## src/rtl/trap_sequencer.sv

```systemverilog
// trap_sequencer: sequences exception, interrupt and mret handoff
// between the pipeline and the CSR file, then redirects the PC.
module trap_sequencer #(
  parameter int DATA_WIDTH  = 32,
  parameter int ACK_TIMEOUT = 15
) (
  input  logic                  clk,
  input  logic                  rst_n,
  input  logic                  exc_valid,
  input  logic [3:0]            exc_cause,
  input  logic [DATA_WIDTH-1:0] exc_value,
  input  logic [DATA_WIDTH-1:0] exc_pc,
  input  logic [DATA_WIDTH-1:0] cur_pc,
  input  logic                  irq_ext,
  input  logic                  irq_soft,
  input  logic                  irq_timer,
  input  logic                  mstatus_mie,
  input  logic [2:0]            mie_bits,
  input  logic                  mret_valid,
  input  logic [DATA_WIDTH-1:0] mepc,
  output logic                  trap,
  output logic [3:0]            trap_cause,
  output logic                  trap_is_irq,
  output logic [DATA_WIDTH-1:0] trap_value,
  output logic [DATA_WIDTH-1:0] trap_pc,
  input  logic                  trap_handled,
  input  logic [DATA_WIDTH-1:0] trap_target_pc,
  output logic                  mret_pulse,
  output logic                  pipe_stall,
  output logic                  redirect_valid,
  output logic [DATA_WIDTH-1:0] redirect_pc,
  output logic                  seq_fault
);

  typedef enum logic [1:0] {
    IDLE     = 2'd0,
    ISSUE    = 2'd1,
    WAIT_ACK = 2'd2,
    REDIRECT = 2'd3
  } state_t;

  state_t state, state_d;

  logic [7:0]            cnt, cnt_d;
  logic [8:0]            cnt_inc;
  logic [3:0]            cause_d;
  logic                  is_irq_d;
  logic [DATA_WIDTH-1:0] value_d;
  logic [DATA_WIDTH-1:0] pc_d;
  logic                  mret_d;
  logic                  fault_d;
  logic [DATA_WIDTH-1:0] rpc_d;

  logic [2:0] pend;
  logic [2:0] sel;
  logic [3:0] irq_code;
  logic       irq_any;

  assign pend    = {irq_ext, irq_soft, irq_timer}
                 & mie_bits & {3{mstatus_mie}};
  assign sel[2]  = pend[2];
  assign sel[1]  = pend[1] & ~pend[2];
  assign sel[0]  = pend[0] & ~(|pend[2:1]);
  assign irq_any = |pend;
  assign cnt_inc = {1'b0, cnt} + 9'd1;

  assign trap           = (state == ISSUE);
  assign redirect_valid = (state == REDIRECT);
  assign pipe_stall     = (state != IDLE);

  // Encode the winning interrupt source: ext > soft > timer
  always_comb begin
    irq_code = 4'd0;
    unique case (1'b1)
      sel[2]:  irq_code = 4'd11;
      sel[1]:  irq_code = 4'd3;
      sel[0]:  irq_code = 4'd7;
      default: irq_code = 4'd0;
    endcase
  end

  // Next-state and next-value logic for the trap sequence
  always_comb begin
    state_d  = state;
    cnt_d    = cnt;
    cause_d  = trap_cause;
    is_irq_d = trap_is_irq;
    value_d  = trap_value;
    pc_d     = trap_pc;
    mret_d   = 1'b0;
    fault_d  = seq_fault;
    rpc_d    = redirect_pc;
    unique case (state)
      IDLE: begin
        if (exc_valid) begin
          cause_d  = exc_cause;
          is_irq_d = 1'b0;
          value_d  = exc_value;
          pc_d     = exc_pc;
          state_d  = ISSUE;
        end else if (irq_any) begin
          cause_d  = irq_code;
          is_irq_d = 1'b1;
          value_d  = '0;
          pc_d     = cur_pc;
          state_d  = ISSUE;
        end else if (mret_valid) begin
          mret_d  = 1'b1;
          rpc_d   = {mepc[DATA_WIDTH-1:2], 2'b00};
          state_d = REDIRECT;
        end
      end
      ISSUE: begin
        cnt_d   = '0;
        state_d = WAIT_ACK;
      end
      WAIT_ACK: begin
        if (trap_handled) begin
          rpc_d   = {trap_target_pc[DATA_WIDTH-1:2], 2'b00};
          state_d = REDIRECT;
        end else if (cnt_inc == 9'(ACK_TIMEOUT)) begin
          fault_d = 1'b1;
          rpc_d   = '0;
          state_d = REDIRECT;
        end else begin
          cnt_d = cnt_inc[7:0];
        end
      end
      REDIRECT: begin
        state_d = IDLE;
      end
      default: begin
        state_d = IDLE;
      end
    endcase
  end

  // State, latched trap fields and sticky fault flag
  always_ff @(posedge clk or negedge rst_n) begin
    if (!rst_n) begin
      state       <= IDLE;
      cnt         <= '0;
      trap_cause  <= '0;
      trap_is_irq <= 1'b0;
      trap_value  <= '0;
      trap_pc     <= '0;
      mret_pulse  <= 1'b0;
      seq_fault   <= 1'b0;
      redirect_pc <= '0;
    end else begin
      state       <= state_d;
      cnt         <= cnt_d;
      trap_cause  <= cause_d;
      trap_is_irq <= is_irq_d;
      trap_value  <= value_d;
      trap_pc     <= pc_d;
      mret_pulse  <= mret_d;
      seq_fault   <= fault_d;
      redirect_pc <= rpc_d;
    end
  end

endmodule

```

## config.mk

```make
export PLATFORM = asap7
export DESIGN_NAME = trap_sequencer
export DESIGN_NICKNAME = d
export VERILOG_FILES = /design/src/rtl/trap_sequencer.sv
export SDC_FILE = /design/constraint.sdc
export NUM_CORES = 1
export LEC_CHECK = 0
export ABC_AREA = 1
export BUFFER_PORTS_ARGS = -buffer_cell BUFx4_ASAP7_75t_R
export CAP_MARGIN = 20
export CORE_AREA = 1 1 16.7 13.8
export CORNER = BC
export DETAILED_ROUTE_END_ITERATION = 8
export DIE_AREA = 0 0 17.7 14.8
export PLACE_DENSITY = 0.8
export REMOVE_ABC_BUFFERS = 1
export SLEW_MARGIN = 15
export SYNTH_ARGS = -nofsm -noshare
export SYNTH_HDL_FRONTEND = slang
export SYNTH_SLANG_ARGS = --single-unit
export TNS_END_PERCENT = 100
```

## constraint.sdc

```tcl
# times in ps, capacitances in fF
create_clock -name clk -period 310 [get_ports clk]
set_input_delay 62 -clock clk [delete_from_list [all_inputs] [get_ports clk]]
set_output_delay 62 -clock clk [all_outputs]
set_load 1 [all_outputs]
```

==> results of run 1 <==
final cells by class:
cell class / instances / area, um^2 / area share, %
timing repair buffer: 293 / 29.93 / 22.73
multi-input combinational: 402 / 44.35 / 33.68
clock buffer: 9 / 0.9185 / 0.6975
sequential: 111 / 42.08 / 31.95
tap: 94 / 2.741 / 2.081
inverter: 121 / 5.395 / 4.097
clock inverter: 7 / 1.327 / 1.008
tie: 113 / 4.943 / 3.753
cells in the mapped netlist:
cell type | count | area (um^2)
BUFx12f | 3 | 0.7873
INVx1 | 117 | 5.118
TIEHIx1 | 1 | 0.04374
TIELOx1 | 1 | 0.04374
NOR2x2 | 6 | 0.8748
AOI211x1 | 1 | 0.1750
AO22x1 | 32 | 4.199
NAND2x1 | 54 | 4.724
AO21x1 | 65 | 5.686
NOR2x1 | 7 | 0.6124
AOI22x1 | 3 | 0.4374
NAND3x2 | 5 | 1.458
OAI21x1 | 43 | 5.016
OR2x2 | 3 | 0.2624
AND2x4 | 1 | 0.1458
OA21x2 | 37 | 3.776
INVx3 | 2 | 0.1458
AOI21x1 | 5 | 0.5832
NOR3x1 | 3 | 0.4811
DFFASRHQNx1 | 111 | 42.08
AND2x2 | 36 | 3.149
NAND3x1 | 30 | 4.811
BUFx3 | 3 | 0.2624
AND3x1 | 42 | 3.674
BUFx6f | 7 | 1.021
NAND2x2 | 29 | 4.228
BUFx4f | 2 | 0.2333
INVx2 | 2 | 0.1166
BUFx2 | 32 | 2.333
power by group through the flow:
stage	clock, W	combinational [W]	sequential (W)
3_5_place_dp	0	0.00182	0.000989
2_1_floorplan	0	0.00121	0.000975
4_1_cts	0.000297	0.00182	0.000974
5_1_grt	0.000314	0.00190	0.000986
6_report	0.000294	0.00181	0.000973
3_3_place_gp	0	0.00180	0.000987
registers in the layout, summed over array words and instances (netlist names):
register / flops
seq_fault: 1
trap_pc: 32
trap_cause: 4
mret_pulse: 1
cnt: 8
state: 2
trap_value: 32
redirect_pc: 30
trap_is_irq: 1
kinds of logic (layout without fill, tap and decap cells):
| logic type | Yosys count | in the layout | share of synthesized area (%) |
|---|---|---|---|
| buf+inv | 168 | 430 | 10.38 |
| other cells | 2 | 113 | 0.09068 |
| compound gates | 186 | 186 | 20.60 |
| flops | 111 | 111 | 43.61 |
| simple gates | 216 | 216 | 25.31 |
routing by layer:
| layer | vias up | wire (um) | global-route usage, % |
|---|---|---|---|
| M1 | 2802 | - | - |
| M2 | 3841 | 767 | 22.76 |
| M3 | 568 | 974 | 18.90 |
| M4 | 175 | 281 | 4.928 |
| M5 | 0 | 161 | 3.899 |
| M6 | 0 | 0 | 0 |
| M7 | - | 0 | 0 |
stage by stage:
step	setup TNS (ps)	setup slack (ps)	util (%)	cell area, um^2	hold WS, ps
finish	0	52.99	66.27	131.7	13.01
global route	0	47.15	66.27	131.7	10.86
CTS	0	61.54	66.27	131.7	17.82
detailed placement	0	51.60	65.14	129.4	38.93
global placement	0	52.82	65.14	129.4	38.21
floorplan	-10649	-177.7	-	96.69	37.26
worst paths after layout:
kind	start	endpoint	slack (ps)
max reg2reg	cnt[0]	redirect_pc[7]	53
min in group clk	exc_value[0]	trap_value[0]	26
max in group asynchronous	rst_n	redirect_pc[11]	197
min reg2reg	trap_cause[0]	trap_cause[0]	39
min	rst_n	redirect_pc[9]	13
max	cnt[0]	redirect_pc[7]	53
worst max-delay path: stages, from the launching register on:
cell and delay (ps):
DFFASRHQNx1 60, NOR2x2 22, NAND2x2 22, OAI21x1 14, NAND2x1 16, NAND2x1 12, OAI21x1 14, BUFx6f 28
NAND3x1 19, NAND2x2 11
==> out/results.tsv, run 1 <==
stage	metric	value	unit
power_and_ir_drop	Worst VDD drop	0.008534	V
clock_tree	CTS buffer count	9	
synth	syn_area_per_cell	0.1413	um^2
placement	DP Cell Count	1134	
clock_tree	clock sinks	111	
floorplanning	DIE HEIGHT	14.80	um
critical_path	Crit Path Max Fanout	29	
synth	YS warnings	1	
routing	vias	7386	
placement	HPWL after DPL	1702	um
clock_tree	postcts setup bufs	0	
power_and_ir_drop	clock share of power	9.6	%
grt	vias in the first global route	7107	
synth	synthesized cell area	96.48	um^2
grt	GRT Resource Usage Total	10.22	%
clock_tree	post-cts sizing count	0	
clock_tree	clock insertion delay at the later pin of the skew report	51	ps
synth	Yosys cell types	29	
floorplanning	Initial Utilization	48.55	%
critical_path	critical path type	reg -> reg	
synth	Gate Count Post-Synth	683	
layout	layout net count	1227	
power_and_ir_drop	register share of total power	31.6	%
layout	share of cells above drive strength 1	40.91	%
routing	DRC	0	
layout	diode count	0	
layout	Filler cells	1059	
power_and_ir_drop	cell-internal power	0.001849	W
placement	gpl congestion	0.5691	
critical_path	Worst Setup End Kind	flop	
clock_tree	CTS tree	built	
critical_path	Req. time, crit path	348	ps
routing	Initial DRT Pass Iterations	2	
placement	# port buffers	275	
power_and_ir_drop	total power	0.003079	W
critical_path	Worst Reg-to-Reg Cells	9	
power_and_ir_drop	Comb pwr share	58.8	%
routing	Avg WL per Cell	1.900	um
floorplanning	die width	17.70	um
power_and_ir_drop	P_sw	0.001230	W
critical_path	CP arrival	295	ps
sta	final period utilization	82.91	%
sta	Worst-Margin Slew	150.0	ps
clock_tree	clock transition at the registers of the reported paths	25	ps
sta	final hold vios	0	
routing	final wirelength	2185	um
outcome	outcome	complete, no violations	
routing	DRT antenna net count	0	
grt	Overflow after GRT	0	
synth	sequential share of the synthesized area	43.61	%
run	Max-Cap Viols	0	
floorplanning	die footprint	262.0	um^2
layout	area grow syn2layout	36.50	%
power_and_ir_drop	Pwr per Cell Area	23380	mW/mm^2
sta	Max transition margin	53.12	%
power_and_ir_drop	cell leakage power	69.27	nW
clock_tree	root buf cell	BUFx4	
floorplanning	core area	198.7	um^2
grt	pin count of the biggest net entering global routing	58	
power_and_ir_drop	switching fraction of total power	39.95	%
clock_tree	Clock Tree Buf Depth	2	
routing	Initial DRC Count	191	
clock_tree	CTS Hold Bufs	0	
layout	most frequent cells in the layout	BUFx4, INVx1, DFFASRHQNx1, TIEHIx1, AO21x1	
floorplanning	floorplan row count	47	
worst_hold_path	HP Class	in -> async	
sta	Final min period	257.0	ps
grt	global-route wire length before repair	3484	um
layout	most common cell after layout, fill and taps aside	BUFx4	
synth	register bit total from synthesis	111	
sta	Clock Skew	3.316	ps
critical_path	nature of the critical path startpoint	flop	
sta	Fmax	3.891	GHz
sta	Max Slew Vio Count	0	
sta	final-report setup violation count	0	
routing	vias per inst	6.423	
clock_tree	H-tree depth	3	
sta	RSZ-0062 raised after global routing	no	
layout	Finished Layout Cells	1150	
floorplanning	IO Pins	282	
No activity file was read; power rests on OpenSTA's default activity.
==> run 2: changes to the inputs <==
==> constraint.sdc (replaced) <==
# times in ps, capacitances in fF
create_clock -name clk -period 250 [get_ports clk]
set_input_delay 50 -clock clk [delete_from_list [all_inputs] [get_ports clk]]
set_output_delay 50 -clock clk [all_outputs]
set_load 1 [all_outputs]
==> run 2 against run 1 <==
Against the previous run: critical path depth did not move; utilization is 0.45 points higher; first-iteration DRC count down 6.3%; die area did not move; combinational power rose by 26%; clock power rose by 25%; critical path type unchanged; critical endpoint is now redirect_pc[13]; largest cell class unchanged.
==> out/results.tsv, run 2 (synthesized netlist as in run 1, its figures left out) <==
stage	metric	value	unit
routing	final wirelength	2222	um
critical_path	CP arrival	279	ps
clock_tree	post-cts sizing count	0	
placement	Cell Area, Placed	130.2	um^2
critical_path	Reg-to-Reg End	redirect_pc[13]	
layout	Finished Layout Cells	1154	
layout	layout net count	1231	
grt	global-route wire length before repair	3499	um
worst_hold_path	HP Class	in -> async	
routing	DRT antenna net count	0	
grt	Overflow after GRT	0	
clock_tree	Clock Tree Buf Depth	2	
sta	setup_tns	0	ps
critical_path	nature of the critical path startpoint	flop	
floorplanning	IO Pins	282	
sta	Final min period	241.4	ps
critical_path	reg2reg start	cnt[0]	
critical_path	CP max-delay cell	DFFASRHQNx1	
sta	Max Slew Vio Count	0	
power_and_ir_drop	cell leakage power	70.47	nW
clock_tree	H-tree depth	3	
critical_path	Worst Reg-to-Reg Cells	9	
critical_path	Crit Path Max Fanout	29	
sta	RSZ-0062 raised after global routing	no	
power_and_ir_drop	Worst VDD drop	0.01145	V
sta	final hold vios	0	
routing	vias	7387	
floorplanning	DIE HEIGHT	14.80	um
grt	pin count of the biggest net entering global routing	45	
critical_path	Worst Setup End Kind	flop	
layout	Largest regs	trap_pc x32, trap_value x32, redirect_pc x30	
critical_path	setup slack, reg-to-reg	9	ps
floorplanning	floorplan row count	47	
placement	worst slack, placed	20.85	ps
grt	GRT Resource Usage Total	10.36	%
sta	Fmax	4.143	GHz
placement	DP Cell Count	1137	
sta	final-report setup violation count	0	
critical_path	cell breakdown of the critical path	NOR2x2 -> NAND2x2 -> OAI21x1 -> NAND2x1 -> NAND2x1 -> OAI21x1 -> BUFx24 -> NAND3x1 -> NAND2x2	
layout	most frequent cells in the layout	BUFx4, INVx1, DFFASRHQNx1, TIEHIx1, AO21x1	
layout	share of cells above drive strength 1	41.13	%
floorplanning	core area	198.7	um^2
layout	area grow syn2layout	37.42	%
clock_tree	clock sinks	111	
run	Max-Cap Viols	0	
grt	vias in the first global route	6955	
floorplanning	Initial Utilization	48.55	%
routing	Avg WL per Cell	1.925	um
routing	DRC	0	
routing	Initial DRT Pass Iterations	2	
sta	final period utilization	96.55	%
clock_tree	root buf cell	BUFx4	
layout	most common cell after layout, fill and taps aside	BUFx4	
routing	Initial DRC Count	179	
power_and_ir_drop	Pwr per Cell Area	29020	mW/mm^2
floorplanning	die width	17.70	um
sta	Max transition margin	72.54	%
floorplanning	die footprint	262.0	um^2
sta	Worst-Margin Slew	87.88	ps
layout	diode count	0	
clock_tree	CTS buffer count	9	
clock_tree	clock transition at the registers of the reported paths	25	ps
critical_path	critical path type	reg -> reg	
sta	post-route setup slack	8.619	ps
clock_tree	clock insertion delay at the later pin of the skew report	51	ps
placement	HPWL after DPL	1738	um
placement	# port buffers	275	
sta	Clock Skew	4.419	ps
placement	gpl congestion	0.5670	
outcome	outcome	complete, no violations	
critical_path	Req. time, crit path	288	ps
layout	cell area after layout	132.6	um^2
routing	vias per inst	6.401	
clock_tree	CTS tree	built	
critical_path	critical path's largest stage delay	60	ps
-- run 2: cell types whose count changed in the layout (fill, tap and decap cells not counted), sizes merged --
cell  delta
BUF      +4
-- run 2: layout make-up --
type	instances	area, um^2
Clock buffer	9	0.9185
Fill cell	1058	66.15
Timing Repair Buffer	297	30.73
Clock inverter	7	1.414
Tap cell	94	2.741
Multi-Input combinational cell	402	44.35
Tie cell	113	4.943
Inverter	121	5.395
Sequential cell	111	42.08
-- run 2: worst max path at each step --
stage	startpoint	slack, ps	endpoint
detailed placement	cnt[0]	21	redirect_pc[14]
global route	cnt[0]	3	redirect_pc[7]
global placement	cnt[0]	21	redirect_pc[15]
floorplan	state[0]	-238	redirect_pc[10]
finish	cnt[0]	9	redirect_pc[13]
CTS	cnt[0]	16	redirect_pc[14]
-- run 2: what timing repair did --
| item | 4_1_cts | 5_1_grt |
|---|---|---|
| endpoints found under the setup margin | 0 | 0 |
| hold buffers | 0 | 1 |
| setup buffers | 0 | 0 |
| hold endpoints to repair | 0 | 2 |
-- run 2: stage by stage --
stage / util (%) / hold slack [ps] / total power [W]
CTS: 66.68 / 2.120 / 0.003874
detailed placement: 65.50 / 38.71 / 0.003511
finish: 66.71 / 12.72 / 0.003848
floorplan: - / 33.10 / 0.002709
global placement: 65.50 / 38.29 / 0.003488
global route: 66.71 / 9.525 / 0.003999
-- run 2: critical path: cells and delay by family (launching register included) --
family          cells  cell delay, ps
flops               1              60
simple gates        6              95
buf+inv             1              28
compound gates      2              31
-- run 2: power breakdown --
group | internal, W | switching (W)
registers | 0.00105 | 0.000148
logic | 0.00115 | 0.00113
clock network | 0.000115 | 0.000253
total | 0.00231 | 0.00153
-- run 2: metal layers --
metal	share of wire [%]	vias up	wire length, um	global-route usage (%)
M3	46	549	1012	19.27
M1	-	2810	-	-
M6	0	0	0	0
M2	35	3853	769	23.20
M5	6.4	0	142	3.405
M7	0	-	0	0
M4	13	175	297	5.207
==> run 3: changes to the inputs <==
--- a/config.mk
+++ b/config.mk
@@ -8,11 +8,11 @@
 export ABC_AREA = 1
 export BUFFER_PORTS_ARGS = -buffer_cell BUFx4_ASAP7_75t_R
 export CAP_MARGIN = 20
-export CORE_AREA = 1 1 16.7 13.8
+export CORE_AREA = 1 1 16.5 13.7
 export CORNER = BC
 export DETAILED_ROUTE_END_ITERATION = 8
-export DIE_AREA = 0 0 17.7 14.8
-export PLACE_DENSITY = 0.8
+export DIE_AREA = 0 0 17.5 14.7
+export PLACE_DENSITY = 0.81
 export REMOVE_ABC_BUFFERS = 1
 export SLEW_MARGIN = 15
 export SYNTH_ARGS = -nofsm -noshare
==> run 3 against run 2 <==
Against the previous run: the flow now finishes with violations (negative setup slack); final cell count is 0.43% higher; critical endpoint is now redirect_pc[27]; largest cell class unchanged; sequential share of layout area decreased by 0.21 points; non-clock buffer count rose by 7; global-route usage hardly changed; die area decreased by 1.8%; via count rose by 0.37%; critical path depth stayed put; clock power up 11%.
==> out/results.tsv, run 3 (synthesized netlist as in run 1, its figures left out) <==
stage	metric	value	unit
floorplanning	die width	17.50	um
routing	DRT antenna net count	0	
routing	Initial DRC Count	165	
routing	vias per inst	6.397	
routing	DRC	0	
power_and_ir_drop	total power	0.003917	W
floorplanning	core area	191.8	um^2
critical_path	Worst Setup End Kind	flop	
sta	final period utilization	100.7	%
critical_path	Req. time, crit path	289	ps
clock_tree	clock transition at the registers of the reported paths	24	ps
layout	Filler cells	1020	
routing	Avg WL per Cell	1.899	um
grt	global-route wire length before repair	3463	um
sta	post-route setup slack	-1.756	ps
critical_path	setup slack, reg-to-reg	-2	ps
placement	gpl congestion	0.5674	
floorplanning	Initial Utilization	50.30	%
sta	final hold vios	0	
grt	GRT Resource Usage Total	10.39	%
outcome	violated checks	negative setup slack	
clock_tree	clock insertion delay at the later pin of the skew report	51	ps
critical_path	reg2reg start	cnt[3]	
layout	area of the multi-input gates	44.48	um^2
layout	share of cells above drive strength 1	41.61	%
layout	most frequent cells in the layout	BUFx4, INVx1, DFFASRHQNx1, TIEHIx1, AO21x1	
clock_tree	CTS tree	built	
sta	Fmax	3.972	GHz
sta	Worst-Margin Slew	142.0	ps
worst_hold_path	HP Class	in -> async	
power_and_ir_drop	Worst VDD drop	0.008743	V
layout	FF+latch area	42.08	um^2
critical_path	critical path's largest stage delay	52	ps
layout	Final Util	69.58	%
layout	layout net count	1238	
grt	Overflow after GRT	0	
sta	Final min period	251.8	ps
placement	# port buffers	275	
placement	HPWL after DPL	1743	um
power_and_ir_drop	cell leakage power	71.61	nW
critical_path	Crit Path Max Fanout	30	
layout	most common cell after layout, fill and taps aside	BUFx4	
power_and_ir_drop	Pwr per Cell Area	29350	mW/mm^2
run	Max-Cap Viols	0	
layout	diode count	0	
floorplanning	DIE HEIGHT	14.70	um
critical_path	nature of the critical path startpoint	flop	
outcome	outcome	complete, but fails checks	
grt	vias in the first global route	7054	
routing	final wirelength	2201	um
critical_path	cell breakdown of the critical path	NOR2x1 -> NAND2x2 -> OAI21x1 -> NAND2x1 -> NAND2x1 -> OAI21x1 -> BUFx24 -> NAND3x1 -> NAND2x2	
critical_path	CP arrival	291	ps
critical_path	Reg-to-Reg End	redirect_pc[27]	
critical_path	Critical path origin	cnt[3]	
sta	Max transition margin	55.64	%
clock_tree	CTS buffer count	9	
sta	Max Slew Vio Count	0	
routing	Initial DRT Pass Iterations	3	
clock_tree	root buf cell	BUFx4	
floorplanning	floorplan row count	46	
sta	Clock Skew	3.998	ps
layout	cell area after layout	133.5	um^2
sta	final-report setup violation count	4	
clock_tree	Clock Tree Buf Depth	2	
floorplanning	die footprint	257.3	um^2
critical_path	Worst Reg-to-Reg Cells	9	
critical_path	critical path type	reg -> reg	
layout	Largest regs	trap_pc x32, trap_value x32, redirect_pc x30	
clock_tree	clock sinks	111	
layout	area grow syn2layout	38.34	%
critical_path	CP max-delay cell	DFFASRHQNx1	
placement	Cell Area, Placed	130.3	um^2
clock_tree	H-tree depth	3	
grt	pin count of the biggest net entering global routing	60	
routing	vias	7414	
floorplanning	IO Pins	282	
## run 3: cell count changes in the layout (fill, tap and decap cells not counted), sizes merged
| cell | previous run | this run |
|---|---|---|
| INV | 125 | 123 |
| BUF | 306 | 315 |
## run 3: worst max-delay path by stage
stage | endpoint | cells after the start
final | redirect_pc[27] | 9
after detailed placement | trap_pc[1] | 9
after floorplan | redirect_pc[10] | 6
after global routing | redirect_pc[20] | 9
after CTS | redirect_pc[27] | 9
after global placement | redirect_pc[26] | 9
## run 3: worst max-delay path, delay by kind of cell (launching register included)
family / cells / cell delay, ps
simple gates: 6 / 102
flops: 1 / 52
buf+inv: 1 / 25
compound gates: 2 / 31
## run 3: cell type report
cell class	count	share of cell area (%)
multi-input combinational	402	33.33
timing repair buffer	304	23.45
sequential	111	31.53
clock inverter	5	0.8958
inverter	121	4.042
clock buffer	11	1.038
tie	113	3.703
tap	92	2.010
## run 3: what timing repair did
action,4_1_cts,5_1_grt
endpoints found under the setup margin,0,17
resized for setup,0,1
setup buffers,0,5
hold buffers,0,0
## run 3: metal layers
metal | GRT usage (%) | wire [um] | up-vias
M1 | - | - | 2824
M2 | 23.48 | 761 | 3926
M3 | 19.00 | 975 | 505
M4 | 5.466 | 315 | 159
M5 | 3.528 | 148 | 0
M6 | 0 | 0 | 0
M7 | 0 | 0 | -
## run 3: where the power goes
| group | switching [W] | total, W | internal, W | leakage, nW |
|---|---|---|---|---|
| Clock | 0.000248 | 0.000410 | 0.000163 | 1.65 |
| Sequential | 0.000144 | 0.00120 | 0.00105 | 12.7 |
| Combinational | 0.00114 | 0.00231 | 0.00117 | 57.2 |
| Total | 0.00154 | 0.00392 | 0.00238 | 71.6 |
## run 3: stage by stage
step | instances | worst slack, ps | hold WS, ps | TNS (ps)
floorplan | 747 | -237.7 | 33.10 | -16301
global placement | 1138 | 24.54 | 38.29 | 0
detailed placement | 1138 | 22.65 | 38.89 | 0
CTS | 1154 | 15.74 | 11.88 | 0
global route | 1159 | -5.693 | 9.251 | -37.76
finish | 1159 | -1.756 | 11.52 | -3.581
